### src/rtl/out_flat_signature_collector_pkg.sv
// Shared definitions for the out_flat signature collector: state encoding,
// signature width, default MISR polynomial and the 32-bit fold of a sample.
package sigcol_pkg;

   localparam int SIG_W = 32;
   localparam int FOLD_DATA_W = 159;
   localparam logic [SIG_W-1:0] DEFAULT_POLY = 32'h04C1_1DB7;

   typedef enum logic [1:0] {
      IDLE    = 2'd0,
      COLLECT = 2'd1,
      DONE    = 2'd2
   } state_t;

   // Zero-pad the sample up to a whole number of 32-bit chunks and XOR the
   // chunks together, so the top partial chunk lands on the low fold bits.
   function automatic logic [SIG_W-1:0] fold32(input logic [FOLD_DATA_W-1:0] data);
      localparam int PAD_W = ((FOLD_DATA_W + SIG_W - 1) / SIG_W) * SIG_W;
      logic [PAD_W-1:0] padded;
      logic [SIG_W-1:0] acc;
      padded = '0;
      padded[FOLD_DATA_W-1:0] = data;
      acc = '0;
      for (int i = 0; i < PAD_W / SIG_W; i++) begin
         acc = acc ^ padded[i*SIG_W +: SIG_W];
      end
      return acc;
   endfunction

endpackage

### src/rtl/out_flat_signature_collector_if.sv
// Sample/control bus between the run-control side (master) and the
// signature collector (slave). The mask signal exists only when OUT_MASK_EN
// is defined.
interface out_flat_signature_collector_if #(
   parameter int DATA_W = 159,
   parameter int CNT_W  = 16
);
   logic              start;
   logic [CNT_W-1:0]  num_samples;
   logic              sample_valid;
   logic [DATA_W-1:0] sample_data;
`ifdef OUT_MASK_EN
   logic [DATA_W-1:0] mask;
`endif
   logic              busy;
   logic              done;
   logic [31:0]       signature;
   logic [CNT_W-1:0]  sample_count;

`ifdef OUT_MASK_EN
   modport master (
      output start, num_samples, sample_valid, sample_data, mask,
      input  busy, done, signature, sample_count
   );
   modport slave (
      input  start, num_samples, sample_valid, sample_data, mask,
      output busy, done, signature, sample_count
   );
`else
   modport master (
      output start, num_samples, sample_valid, sample_data,
      input  busy, done, signature, sample_count
   );
   modport slave (
      input  start, num_samples, sample_valid, sample_data,
      output busy, done, signature, sample_count
   );
`endif

endinterface

### src/rtl/out_flat_signature_collector_misr32.sv
// 32-bit Galois MISR. A load replaces the signature outright; otherwise an
// enabled cycle shifts left, applies the polynomial when the top bit falls
// out, and XORs in the folded sample.
module misr32
   import sigcol_pkg::*;
#(
   parameter logic [SIG_W-1:0] POLY = DEFAULT_POLY
) (
   input  logic             clk,
   input  logic             rst_n,
   input  logic             load,
   input  logic [SIG_W-1:0] load_val,
   input  logic             en,
   input  logic [SIG_W-1:0] fold_in,
   output logic [SIG_W-1:0] sig
);

   logic [SIG_W-1:0] sig_q;

   // Signature register: reset clears, load seeds, enable compacts one sample.
   always_ff @(posedge clk) begin
      if (!rst_n) begin
         sig_q <= '0;
      end else if (load) begin
         sig_q <= load_val;
      end else if (en) begin
         sig_q <= {sig_q[SIG_W-2:0], 1'b0} ^ (sig_q[SIG_W-1] ? POLY : '0) ^ fold_in;
      end
   end

   assign sig = sig_q;

endmodule

### src/rtl/out_flat_signature_collector.sv
// Compacts the DUT out_flat bus into a 32-bit MISR signature over a
// programmed number of valid samples. Holds the run FSM, sample counter and
// target; the signature itself lives in misr32.
// Optional feature: define OUT_MASK_EN to add a mask input whose set bits are
// cleared from each sample before compaction.
module out_flat_signature_collector
   import sigcol_pkg::*;
#(
   parameter int               DATA_W = FOLD_DATA_W,
   parameter int               CNT_W  = 16,
   parameter logic [SIG_W-1:0] SEED   = 32'h0000_0001,
   parameter logic [SIG_W-1:0] POLY   = DEFAULT_POLY
) (
   input logic clk,
   input logic rst_n,
   out_flat_signature_collector_if.slave bus
);

   state_t            state_q;
   state_t            state_d;
   logic [CNT_W-1:0]  count_q;
   logic [CNT_W-1:0]  target_q;
   logic [CNT_W-1:0]  count_inc;
   logic              start_ok;
   logic              sample_ok;
   logic [DATA_W-1:0] data_eff;
   logic [SIG_W-1:0]  fold_val;

`ifdef OUT_MASK_EN
   assign data_eff = bus.sample_data & ~bus.mask;
`else
   assign data_eff = bus.sample_data;
`endif

   assign fold_val  = fold32(data_eff);
   assign count_inc = count_q + CNT_W'(1);
   assign start_ok  = bus.start && (state_q != COLLECT);
   assign sample_ok = bus.sample_valid && (state_q == COLLECT);

   // State register; reset always returns to IDLE and aborts any run.
   always_ff @(posedge clk) begin
      if (!rst_n) begin
         state_q <= IDLE;
      end else begin
         state_q <= state_d;
      end
   end

   // Next-state logic: start is only honoured outside COLLECT, and a run ends
   // on the sample that brings the count up to the target.
   always_comb begin
      state_d = state_q;
      case (state_q)
         IDLE, DONE: begin
            if (bus.start) begin
               state_d = (bus.num_samples == '0) ? DONE : COLLECT;
            end
         end
         COLLECT: begin
            if (bus.sample_valid && (count_inc == target_q)) begin
               state_d = DONE;
            end
         end
         default: state_d = IDLE;
      endcase
   end

   // Sample counter and latched target for the current run.
   always_ff @(posedge clk) begin
      if (!rst_n) begin
         count_q  <= '0;
         target_q <= '0;
      end else if (start_ok) begin
         count_q  <= '0;
         target_q <= bus.num_samples;
      end else if (sample_ok) begin
         count_q  <= count_inc;
      end
   end

   misr32 #(
      .POLY (POLY)
   ) u_misr (
      .clk      (clk),
      .rst_n    (rst_n),
      .load     (start_ok),
      .load_val (SEED),
      .en       (sample_ok),
      .fold_in  (fold_val),
      .sig      (bus.signature)
   );

   assign bus.busy         = (state_q == COLLECT);
   assign bus.done         = (state_q == DONE);
   assign bus.sample_count = count_q;

endmodule

### src/flat_wrapper.sv
// flat-port wrapper written by rule: the top's interface ports become plain ports
module out_flat_signature_collector_flat import sigcol_pkg::*;
#(
   parameter int               DATA_W = FOLD_DATA_W,
   parameter int               CNT_W  = 16,
   parameter logic [SIG_W-1:0] SEED   = 32'h0000_0001,
   parameter logic [SIG_W-1:0] POLY   = DEFAULT_POLY
)
  (clk, rst_n, bus_start, bus_num_samples, bus_sample_valid, bus_sample_data, bus_busy, bus_done, bus_signature, bus_sample_count);
  out_flat_signature_collector_if #(.DATA_W(DATA_W), .CNT_W(CNT_W)) bus_i ();
  input logic clk;
  input logic rst_n;
  input wire logic [$bits(bus_i.start)-1:0] bus_start;
  input wire logic [$bits(bus_i.num_samples)-1:0] bus_num_samples;
  input wire logic [$bits(bus_i.sample_valid)-1:0] bus_sample_valid;
  input wire logic [$bits(bus_i.sample_data)-1:0] bus_sample_data;
  output wire logic [$bits(bus_i.busy)-1:0] bus_busy;
  output wire logic [$bits(bus_i.done)-1:0] bus_done;
  output wire logic [$bits(bus_i.signature)-1:0] bus_signature;
  output wire logic [$bits(bus_i.sample_count)-1:0] bus_sample_count;
  assign bus_i.start = bus_start;
  assign bus_i.num_samples = bus_num_samples;
  assign bus_i.sample_valid = bus_sample_valid;
  assign bus_i.sample_data = bus_sample_data;
  assign bus_busy = bus_i.busy;
  assign bus_done = bus_i.done;
  assign bus_signature = bus_i.signature;
  assign bus_sample_count = bus_i.sample_count;
  out_flat_signature_collector #(.DATA_W(DATA_W), .CNT_W(CNT_W), .SEED(SEED), .POLY(POLY)) u_core (.clk(clk), .rst_n(rst_n), .bus(bus_i));
endmodule
### config.mk
export PLATFORM = asap7
export DESIGN_NAME = out_flat_signature_collector_flat
export DESIGN_NICKNAME = d
export VERILOG_FILES = /design/src/rtl/out_flat_signature_collector_pkg.sv /design/src/rtl/out_flat_signature_collector_if.sv /design/src/rtl/out_flat_signature_collector_misr32.sv /design/src/rtl/out_flat_signature_collector.sv /design/src/flat_wrapper.sv
export SDC_FILE = /design/constraint.sdc
export NUM_CORES = 1
export LEC_CHECK = 0
export BUFFER_PORTS_ARGS = -buffer_cell BUFx2_ASAP7_75t_R
export CAP_MARGIN = 20
export CELL_PAD_IN_SITES_DETAIL_PLACEMENT = 1
export CELL_PAD_IN_SITES_GLOBAL_PLACEMENT = 1
export CORE_ASPECT_RATIO = 1.1
export CORE_MARGIN = 1.2
export CORE_UTILIZATION = 42
export CORNER = BC
export DETAILED_ROUTE_END_ITERATION = 6
export PLACE_DENSITY = 0.94
export SYNTH_ARGS = -nofsm -noshare
export SYNTH_HDL_FRONTEND = slang
export SYNTH_SLANG_ARGS = --single-unit
### constraint.sdc
# times in ps, capacitances in fF
create_clock -name clk -period 569 [get_ports clk]
set_clock_uncertainty 10 [all_clocks]
set_input_delay 113.8 -clock clk [delete_from_list [all_inputs] [get_ports clk]]
set_output_delay 113.8 -clock clk [all_outputs]
set_load 10 [all_outputs]
==> impl_metrics.ini, run 1 <==
[sta]
finalCritPeriodShare_pct = 61.3
slew_viol_final = 0
worstMarginPinSlew_ps = 201
setup_violations = 0
fin_setup_tns_ps = 0
hold_viol = 0
max_freq_ghz = 2.87
min_period_ps = 349
slew_headroom_pct = 37.2
rsz0062_at_grt = false

[worst_hold_path]
hold_start = u_core.bus.sample_count[11]$_SDFFE_PP0P_
hold_path_class = flop to flop

[routing]
route.m4.wl_um = 254
wl_mm = 1.93
drc_errors = 0
avgViaCountPerCell = 6.50
drtIter0Drc = 99
wire_per_inst_um = 2.24
vias = 5613
route.m3.wl_um = 924
ant_nets = 0
drtPass1Iterations = 3
wl_m2_um = 613

[final_layout]
num_antenna_cells = 0
final_nets = 935
drive_gt1_share_pct = 66.9
instances_no_fill = 863
area_delta_synth_final_pct = 25.2
num-fill-cells = 1254

[synth]
ys_seq_elements = 66
avgSynthCellArea_um2 = 0.139
synth_flop_cell = DFFHQNx1
syn_area_um2 = 75.6
synth_nets = 724
synth_cell_types = 29
synth_cells = 545
ys_seq_area_share_pct = 25.5
ys_warn_count = 1
synthArstFlopShare_pct = 0

[worst_setup_path]
start_kind = flop
worstPathRequired_ps = 445
end_kind = output pin
path_class = flop to output pin
critPathMaxFanout = 36
reg2reg_from = u_core.state_q[0]$_SDFFE_PN0P_
startpoint = u_core.state_q[0]$_SDFFE_PN0P_
crit_arrival_ps = 225

[clock_network]
cts_hold_buf = 0
clk_pin_slew_ps = 17
cts_tree = built
cts_root_buf = BUFx4
cts_setup_buffers = 0
cts-resized-gates = 0
cts_buffers = 9
clock_path_buffers = 2
clock_latency_ps = 47
htreeDepth = 3
numClockSinks = 66

[pwr]
leakagePower_nw = 68.3
power_uw = 585
p_per_area_nw_per_um2 = 6190
peakVddDrop_v = 0.00125

[die]
initial_core_util_pct = 43.1
fp.dieH_um = 16.5
core.rowCount = 51
die_area_um2 = 250
die_w_um = 15.2
io_pins = 229
core_area_um2 = 175

[grt]
overflow = 0
grt_pass1_wl_mm = 2.94
grt_max_degree = 48
grt_pass1_vias = 5808
grt_util_all_layers_pct = 9.42

[flow_run]
drv_cap = 0

[placement]
dp_cells = 847
io_buffers = 228
dp_hpwl_mm = 1.63
routabilityCongestion = 0.559

[run_status]
outcome = completed
## logic make-up after synthesis
kind of cell    Yosys count  synth area share [%]
xor+xnor                196                  41.7
simple gates             89                  11.1
buf+inv                  85                  6.29
compound gates          109                  15.4
flops                    66                  25.5
## cells in the mapped netlist (all sizes together) (5+ instances only)
library cell	instances	area, µm²
BUF	29	2.30
OAI21	12	1.40
DFFHQN	66	19.2
XNOR2	178	28.6
NAND2	25	2.19
AND2	10	0.875
INV	56	2.45
OR4	9	0.919
OR3	15	1.31
AND3	14	1.22
OR2	5	0.437
OA211	52	6.07
AO21	38	3.34
XOR2	18	2.89
## placed cells by master (no fill, tap or decap), types with 2 or more instances in the layout
| master | n |
|---|---|
| OA21x2 | 3 |
| DFFHQNx1 | 66 |
| XOR2x2 | 18 |
| NOR2x1 | 3 |
| AND2x2 | 10 |
| NAND2x1 | 25 |
| XNOR2x1 | 4 |
| BUFx2 | 231 |
| INVx1 | 56 |
| OR3x1 | 15 |
| AND3x1 | 14 |
| XNOR2x2 | 174 |
| OA211x2 | 52 |
| NOR3x1 | 2 |
| AO21x1 | 37 |
| OAI21x1 | 12 |
| BUFx4 | 9 |
| BUFx4f | 2 |
| OR5x1 | 3 |
| OR4x1 | 9 |
| OR2x2 | 5 |
## area by class of cell
class                           instances  area (µm²)  area share, %
Clock buffer                           15        1.60           1.70
Clock inverter                          1      0.0729         0.0771
Inverter                               56        2.45           2.59
Multi-Input combinational cell        394        51.6           54.5
Sequential cell                        66        19.2           20.3
Tap cell                              102        2.97           3.14
Timing Repair Buffer                  229        16.7           17.7
## stage by stage
step	setup slack (ps)	hold WS, ps	instance area, µm²	utilization, %
after CTS	232	44.7	94.6	53.9
after detailed placement	205	44.4	92.9	53.0
after floorplan	297	38.7	75.6	-
final	220	44.9	94.6	53.9
after global routing	218	45.8	94.6	53.9
after global placement	208	43.2	92.9	53.0
## registers in the layout, summed over array words and instances (netlist names)
signal                   count
u_core.bus.sample_count     16
u_core.u_misr.sig           32
u_core.state_q               2
u_core.target_q             16
## final timing paths
path                            slack [ps]                                       end  depth (start not counted)
worst max-delay path                   220                                  bus_busy                          3
worst max register to register         235        u_core.u_misr.sig[26]$_SDFFE_PP0P_                          5
worst min register to register          45  u_core.bus.sample_count[11]$_SDFFE_PP0P_                          2
worst min-delay path                    45  u_core.bus.sample_count[11]$_SDFFE_PP0P_                          2
## power breakdown
group	internal, mW	leakage (nW)	switching [mW]
sequential	0.189	10.8	0.00994
combinational	0.162	56.2	0.0956
clock	0.0654	1.27	0.0632
total	0.417	68.3	0.169
## routing by layer
layer  global-route usage [%]  part of all wire [%]
M2                       16.7                    32
M7                          0                     0
M6                          0                     0
M4                       5.88                    13
M5                       3.94                   7.2
M3                       19.5                    48
## worst max-delay path, stage by stage, from the launching register on
cell and delay [ps]:
DFFHQNx1 51, INVx1 14, AND2x2 45, BUFx2 42
No activity file was read; power rests on OpenSTA's default activity.
==> run 2: changes to the inputs <==
--- a/config.mk
+++ b/config.mk
@@ -5,16 +5,17 @@
 export SDC_FILE = /design/constraint.sdc
 export NUM_CORES = 1
 export LEC_CHECK = 0
+export ABC_AREA = 1
 export BUFFER_PORTS_ARGS = -buffer_cell BUFx2_ASAP7_75t_R
 export CAP_MARGIN = 20
 export CELL_PAD_IN_SITES_DETAIL_PLACEMENT = 1
 export CELL_PAD_IN_SITES_GLOBAL_PLACEMENT = 1
 export CORE_ASPECT_RATIO = 1.1
 export CORE_MARGIN = 1.2
-export CORE_UTILIZATION = 42
+export CORE_UTILIZATION = 35
 export CORNER = BC
 export DETAILED_ROUTE_END_ITERATION = 6
-export PLACE_DENSITY = 0.94
+export PLACE_DENSITY = 0.84
 export SYNTH_ARGS = -nofsm -noshare
 export SYNTH_HDL_FRONTEND = slang
 export SYNTH_SLANG_ARGS = --single-unit
==> constraint.sdc (replaced) <==
# times in ps, capacitances in fF
create_clock -name clk -period 310 [get_ports clk]
set_clock_uncertainty 10 [all_clocks]
set_input_delay 62 -clock clk [delete_from_list [all_inputs] [get_ports clk]]
set_output_delay 62 -clock clk [all_outputs]
set_load 10 [all_outputs]
==> run 2 against run 1 <==
Net effect: combinational power is 79% higher; sequential power is 82% higher; design area is 3.3% higher; first-iteration DRC count is 34% lower; critical path depth is 7 higher; non-clock buffer count is 7 higher; global-route usage is 1.6 points lower; synthesized cell count is 3.7% higher; clock-buffer cell count is 2 lower.
==> impl_metrics.ini, run 2 <==
[run_status]
outcome = completed

[die]
die_w_um = 16.6
initial_core_util_pct = 35.6
io_pins = 229
die_area_um2 = 298
core.rowCount = 57
fp.dieH_um = 18.0
core_area_um2 = 217

[routing]
wl_mm = 1.89
drc_errors = 0
route.m3.wl_um = 918
avgViaCountPerCell = 5.97
wire_per_inst_um = 2.09
drtIter0Drc = 65
ant_nets = 0
vias = 5424
drtPass1Iterations = 3
wl_m2_um = 628
route.m4.wl_um = 212

[synth]
synth.largest_area_cell = XOR2x2
ys_warn_count = 1
synth_flop_cell = DFFHQNx1
synth_cell_types = 24
yosys-top-cells-count = XOR2x2, OA21x2, DFFHQNx1, INVx1, NAND2x1
ys_seq_area_share_pct = 24.9
ys_seq_elements = 66
synthTopCellsByArea = XOR2x2, DFFHQNx1, OA21x2, INVx1, XNOR2x2
yosysMostFrequentCell = XOR2x2
synth_nets = 744
avgSynthCellArea_um2 = 0.137
synth_top_cell_area_share_pct = 35.5
syn_area_um2 = 77.2
synth_cells = 565
synthArstFlopShare_pct = 0

[grt]
grtUsagem2_pct = 13.8
grt_util_all_layers_pct = 7.84
use_m4_pct = 4.71
grt_pass1_vias = 5902
top_usage_layer = M3
overflow = 0
grt_max_degree = 48
grt_pass1_wl_mm = 2.95
use_m3_pct = 16.1

[placement]
io_buffers = 228
place_area_um2 = 96.2
dp_hpwl_mm = 1.64
routabilityCongestion = 0.554

[worst_setup_path]
crit_arrival_ps = 290
path_class = flop to flop
start_kind = flop
r2r_slack_ps = 47
r2r_cells = 10
end_kind = flop
max_stage_delay_ps = 58
crit_chain = NOR2x2 -> NAND2x2 -> NOR3x2 -> NAND2x2 -> XOR2x2 -> XOR2x2 -> NAND3x1 -> OAI21x1 -> NAND2x1 -> AOI21x1
crit_slowest_cell = DFFHQNx1
critPathMaxFanout = 6
worstPathRequired_ps = 337

[flow_run]
drv_cap = 0

[final_layout]
final_common_cell = BUFx2
num_antenna_cells = 0
final_core_util_pct = 45.0
regArea_um2 = 19.2
area_delta_synth_final_pct = 26.6
final_cell_mix = BUFx2, XOR2x2, OA21x2, INVx1, DFFHQNx1
final_nets = 969
largest_reg_flops = 32
postLayoutCellArea_um2 = 97.7
multi_input_area_um2 = 53.3
num-fill-cells = 1439
drive_gt1_share_pct = 70.7

[worst_hold_path]
min_delay_path_depth = 2
hold_path_class = input port to flop

[sta]
fin_setup_tns_ps = 0
slew_headroom_pct = 65.5
worstMarginPinSlew_ps = 111
finalCritPeriodShare_pct = 84.8
max_freq_ghz = 3.80
hold_viol = 0
rsz0062_at_grt = false
setup_violations = 0
min_period_ps = 263
slew_viol_final = 0

[clock_network]
clock_latency_ps = 47
cts-resized-gates = 0
numClockSinks = 66
cts_root_buf = BUFx4
cts_buffers = 9
htreeDepth = 3
cts_hold_buf = 0
cts_setup_buffers = 0
cts_tree = built
clk_pin_slew_ps = 17
clock_path_buffers = 2

[pwr]
power_frac_comb_pct = 44.5
p_seq_share_pct = 34.9
switchingPower_uw = 313
clkPwrFrac_pct = 20.6
p_int_uw = 727
leakagePower_nw = 71.7
netSwitchingFraction_pct = 30.1
peakVddDrop_v = 0.00276
p_per_area_nw_per_um2 = 10600
run 2: routing by layer:
layer,up-vias,part of all wire (%)
M1,2229,-
M2,2742,33
M3,317,48
M4,136,11
M5,0,7.0
M6,0,0
M7,-,0
run 2: path summary, 6_finish.rpt:
| path | from | end |
|---|---|---|
| worst max register to register | u_core.bus.sample_count[0]$_SDFFE_PP0P_ | u_core.state_q[1]$_SDFFE_PN0P_ |
| worst min register to register | u_core.bus.sample_count[5]$_SDFFE_PP0P_ | u_core.bus.sample_count[5]$_SDFFE_PP0P_ |
| worst max-delay path | u_core.bus.sample_count[0]$_SDFFE_PP0P_ | u_core.state_q[1]$_SDFFE_PN0P_ |
| worst min-delay path | bus_num_samples[14] | u_core.target_q[14]$_SDFFE_PN0P_ |
run 2: worst max-delay path: cells and delay by family (launching register included):
kind / cells / cell delay [ps]
xor gates and xnor gates: 2 / 55
DFF: 1 / 58
AOI/OAI and AO/OA: 2 / 24
and+or+nand+nor: 6 / 103
run 2: per-stage QoR:
stage                     cells  hold slack [ps]  setup slack, ps  power (mW)
final                       908             20.1             47.0        1.04
after global routing        908             16.7             38.6        1.07
after CTS                   908             17.9             47.4        1.05
after detailed placement    893             44.6             47.1       0.840
after global placement      893             44.0             48.4       0.837
after floorplan             565             41.5             60.8       0.746
run 2: kinds of logic after synthesis:
| logic type | count (synthesis) | synth area share, % |
|---|---|---|
| compound gates | 140 | 19.0 |
| xor+xnor | 189 | 39.3 |
| buf+inv | 89 | 5.99 |
| flops | 66 | 24.9 |
| simple gates | 81 | 10.8 |
run 2: layout make-up:
class	count	share of cell area, %
multi-input combinational	410	54.6
sequential	66	19.7
timing repair buffer	236	17.9
tap	114	3.40
inverter	67	3.01
clock buffer	13	1.33
clock inverter	2	0.149
run 2: power groups by stage:
| stage | logic [mW] | clock network, mW | registers, mW |
|---|---|---|---|
| finish | 0.462 | 0.215 | 0.363 |
| global placement | 0.462 | 0 | 0.375 |
| CTS | 0.467 | 0.219 | 0.363 |
| global route | 0.481 | 0.228 | 0.364 |
| floorplan | 0.375 | 0 | 0.371 |
| detailed placement | 0.466 | 0 | 0.374 |
==> run 3: changes to the inputs <==
--- a/config.mk
+++ b/config.mk
@@ -12,10 +12,10 @@
 export CELL_PAD_IN_SITES_GLOBAL_PLACEMENT = 1
 export CORE_ASPECT_RATIO = 1.1
 export CORE_MARGIN = 1.2
-export CORE_UTILIZATION = 35
+export CORE_UTILIZATION = 39
 export CORNER = BC
 export DETAILED_ROUTE_END_ITERATION = 6
-export PLACE_DENSITY = 0.84
+export PLACE_DENSITY = 0.88
 export SYNTH_ARGS = -nofsm -noshare
 export SYNTH_HDL_FRONTEND = slang
 export SYNTH_SLANG_ARGS = --single-unit
==> constraint.sdc (replaced) <==
# times in ps, capacitances in fF
create_clock -name clk -period 250 [get_ports clk]
set_clock_uncertainty 10 [all_clocks]
set_input_delay 50 -clock clk [delete_from_list [all_inputs] [get_ports clk]]
set_output_delay 50 -clock clk [all_outputs]
set_load 10 [all_outputs]
==> run 3 against run 2 <==
Net effect: clock power grew 91%; sequential cell count is the same; power increased by 38%; critical endpoint unchanged; largest cell class unchanged; highest routed layer unchanged.
==> impl_metrics.ini, run 3 (synthesized netlist as in run 2, its figures left out) <==
[run_status]
outcome = completed

[worst_setup_path]
start_kind = flop
reg2reg_from = u_core.bus.sample_count[1]$_SDFFE_PP0P_
cp_top_family = simple AND/OR/NAND/NOR gates
critPathMaxFanout = 5
path_class = flop to flop
max_stage_delay_ps = 48
crit_slowest_cell = DFFHQNx1
end_kind = flop
crit_chain = NOR2x2 -> NAND2x2 -> NOR2x2 -> NAND2x2 -> XOR2x2 -> XOR2x1 -> NOR2x1 -> NAND3x1 -> OAI21x1 -> NAND2x1 -> AOI21x1
startpoint = u_core.bus.sample_count[1]$_SDFFE_PP0P_
worstPathRequired_ps = 277
cp_num_buf_inv = 0
crit_arrival_ps = 269

[clock_network]
cts_hold_buf = 0
clk_pin_slew_ps = 18
cts_tree = built
htreeDepth = 3
cts_root_buf = BUFx4
numClockSinks = 66
cts_buffers = 9
clock_latency_ps = 48
clock_path_buffers = 2

[sta]
hold_viol = 0
rsz0062_at_grt = false
slew_viol_final = 0
worstMarginPinSlew_ps = 76.5
min_period_ps = 242
max_freq_ghz = 4.13
fin_setup_tns_ps = 0
slew_headroom_pct = 76.1
setup_violations = 0
finalCritPeriodShare_pct = 96.9

[pwr]
clkPwrFrac_pct = 28.5
leakagePower_nw = 74.6
switchingPower_uw = 395
p_per_area_nw_per_um2 = 14400
netSwitchingFraction_pct = 27.5
power_mw = 1.44
p_int_mw = 1.04
power_frac_comb_pct = 40.4
peakVddDrop_v = 0.00483
p_seq_share_pct = 31.1

[routing]
wl_mm = 1.95
drc_errors = 0
drtPass1Iterations = 3
avgViaCountPerCell = 6.07
ant_nets = 0
drtIter0Drc = 37
wire_per_inst_um = 2.13
vias = 5551

[placement]
routabilityCongestion = 0.550
place_area_um2 = 97.1
io_buffers = 228
dp_hpwl_mm = 1.70
dp_cells = 898

[grt]
grt_pass1_vias = 5957
grt_max_degree = 48
grt_pass1_wl_mm = 2.98
grt_util_all_layers_pct = 8.78
overflow = 0

[die]
core.rowCount = 54
die_area_um2 = 271
die_w_um = 15.8
io_pins = 229
initial_core_util_pct = 39.7
fp.dieH_um = 17.2
core_area_um2 = 194

[final_layout]
instances_no_fill = 914
postLayoutCellArea_um2 = 99.7
drive_gt1_share_pct = 71.2
largest_reg_flops = 32
final_cell_mix = BUFx2, XOR2x2, OA21x2, INVx1, DFFHQNx1
final_nets = 981
area_delta_synth_final_pct = 29.2
num_antenna_cells = 0
final_common_cell = BUFx2

[worst_hold_path]
hold_path_class = input port to flop
hold_start = bus_num_samples[5]

[flow_run]
drv_cap = 0
[run 3: cell types whose count changed in the layout (fill, tap and decap cells not counted), sizes merged]
cell  before  now
BUF      249  262
INV       69   68
[run 3: timing repair]
action                     4_1_cts  5_1_grt
gates resized for setup          0        1
setup buffers                    0        1
setup endpoints to repair        0        1
[run 3: power groups by stage]
stage / Combinational (mW) / Sequential [mW] / Clock [mW]
floorplan: 0.465 / 0.460 / 0
global placement: 0.577 / 0.462 / 0
detailed placement: 0.582 / 0.462 / 0
CTS: 0.584 / 0.448 / 0.414
global route: 0.601 / 0.449 / 0.426
finish: 0.580 / 0.448 / 0.410
[run 3: worst paths after layout]
| check | end | slack (ps) | cells past startpoint |
|---|---|---|---|
| worst min-delay path | u_core.target_q[5]$_SDFFE_PN0P_ | 7 | 2 |
| worst max-delay path | u_core.state_q[1]$_SDFFE_PN0P_ | 8 | 11 |
| worst max register to register | u_core.state_q[1]$_SDFFE_PN0P_ | 8 | 11 |
| worst min register to register | u_core.target_q[0]$_SDFFE_PN0P_ | 50 | 2 |
[run 3: final cells by class]
cell class	count	area, µm²
flip-flops and latches	66	19.2
fillers	1346	94.8
multi-input cells	410	53.3
repair buffers	248	18.5
well taps	108	3.15
clock inverters	1	0.0729
inverters	67	2.95
clock buffers	14	2.38
[run 3: per-stage QoR]
step	utilization (%)	hold WS, ps	setup slack (ps)
after detailed placement	49.9	50.5	6.24
after floorplan	-	41.5	0.814
after CTS	51.2	5.64	6.47
after global placement	49.9	50.1	8.88
final	51.3	6.52	7.76
after global routing	51.3	3.53	0.358
[run 3: layer usage]
layer | vias to the layer above | routed length (µm) | global-route usage, %
M1 | 2253 | - | -
M2 | 2789 | 594 | 14.5
M3 | 358 | 939 | 17.9
M4 | 151 | 254 | 6.08
M5 | 0 | 163 | 4.64
M6 | 0 | 0 | 0
M7 | - | 0 | 0
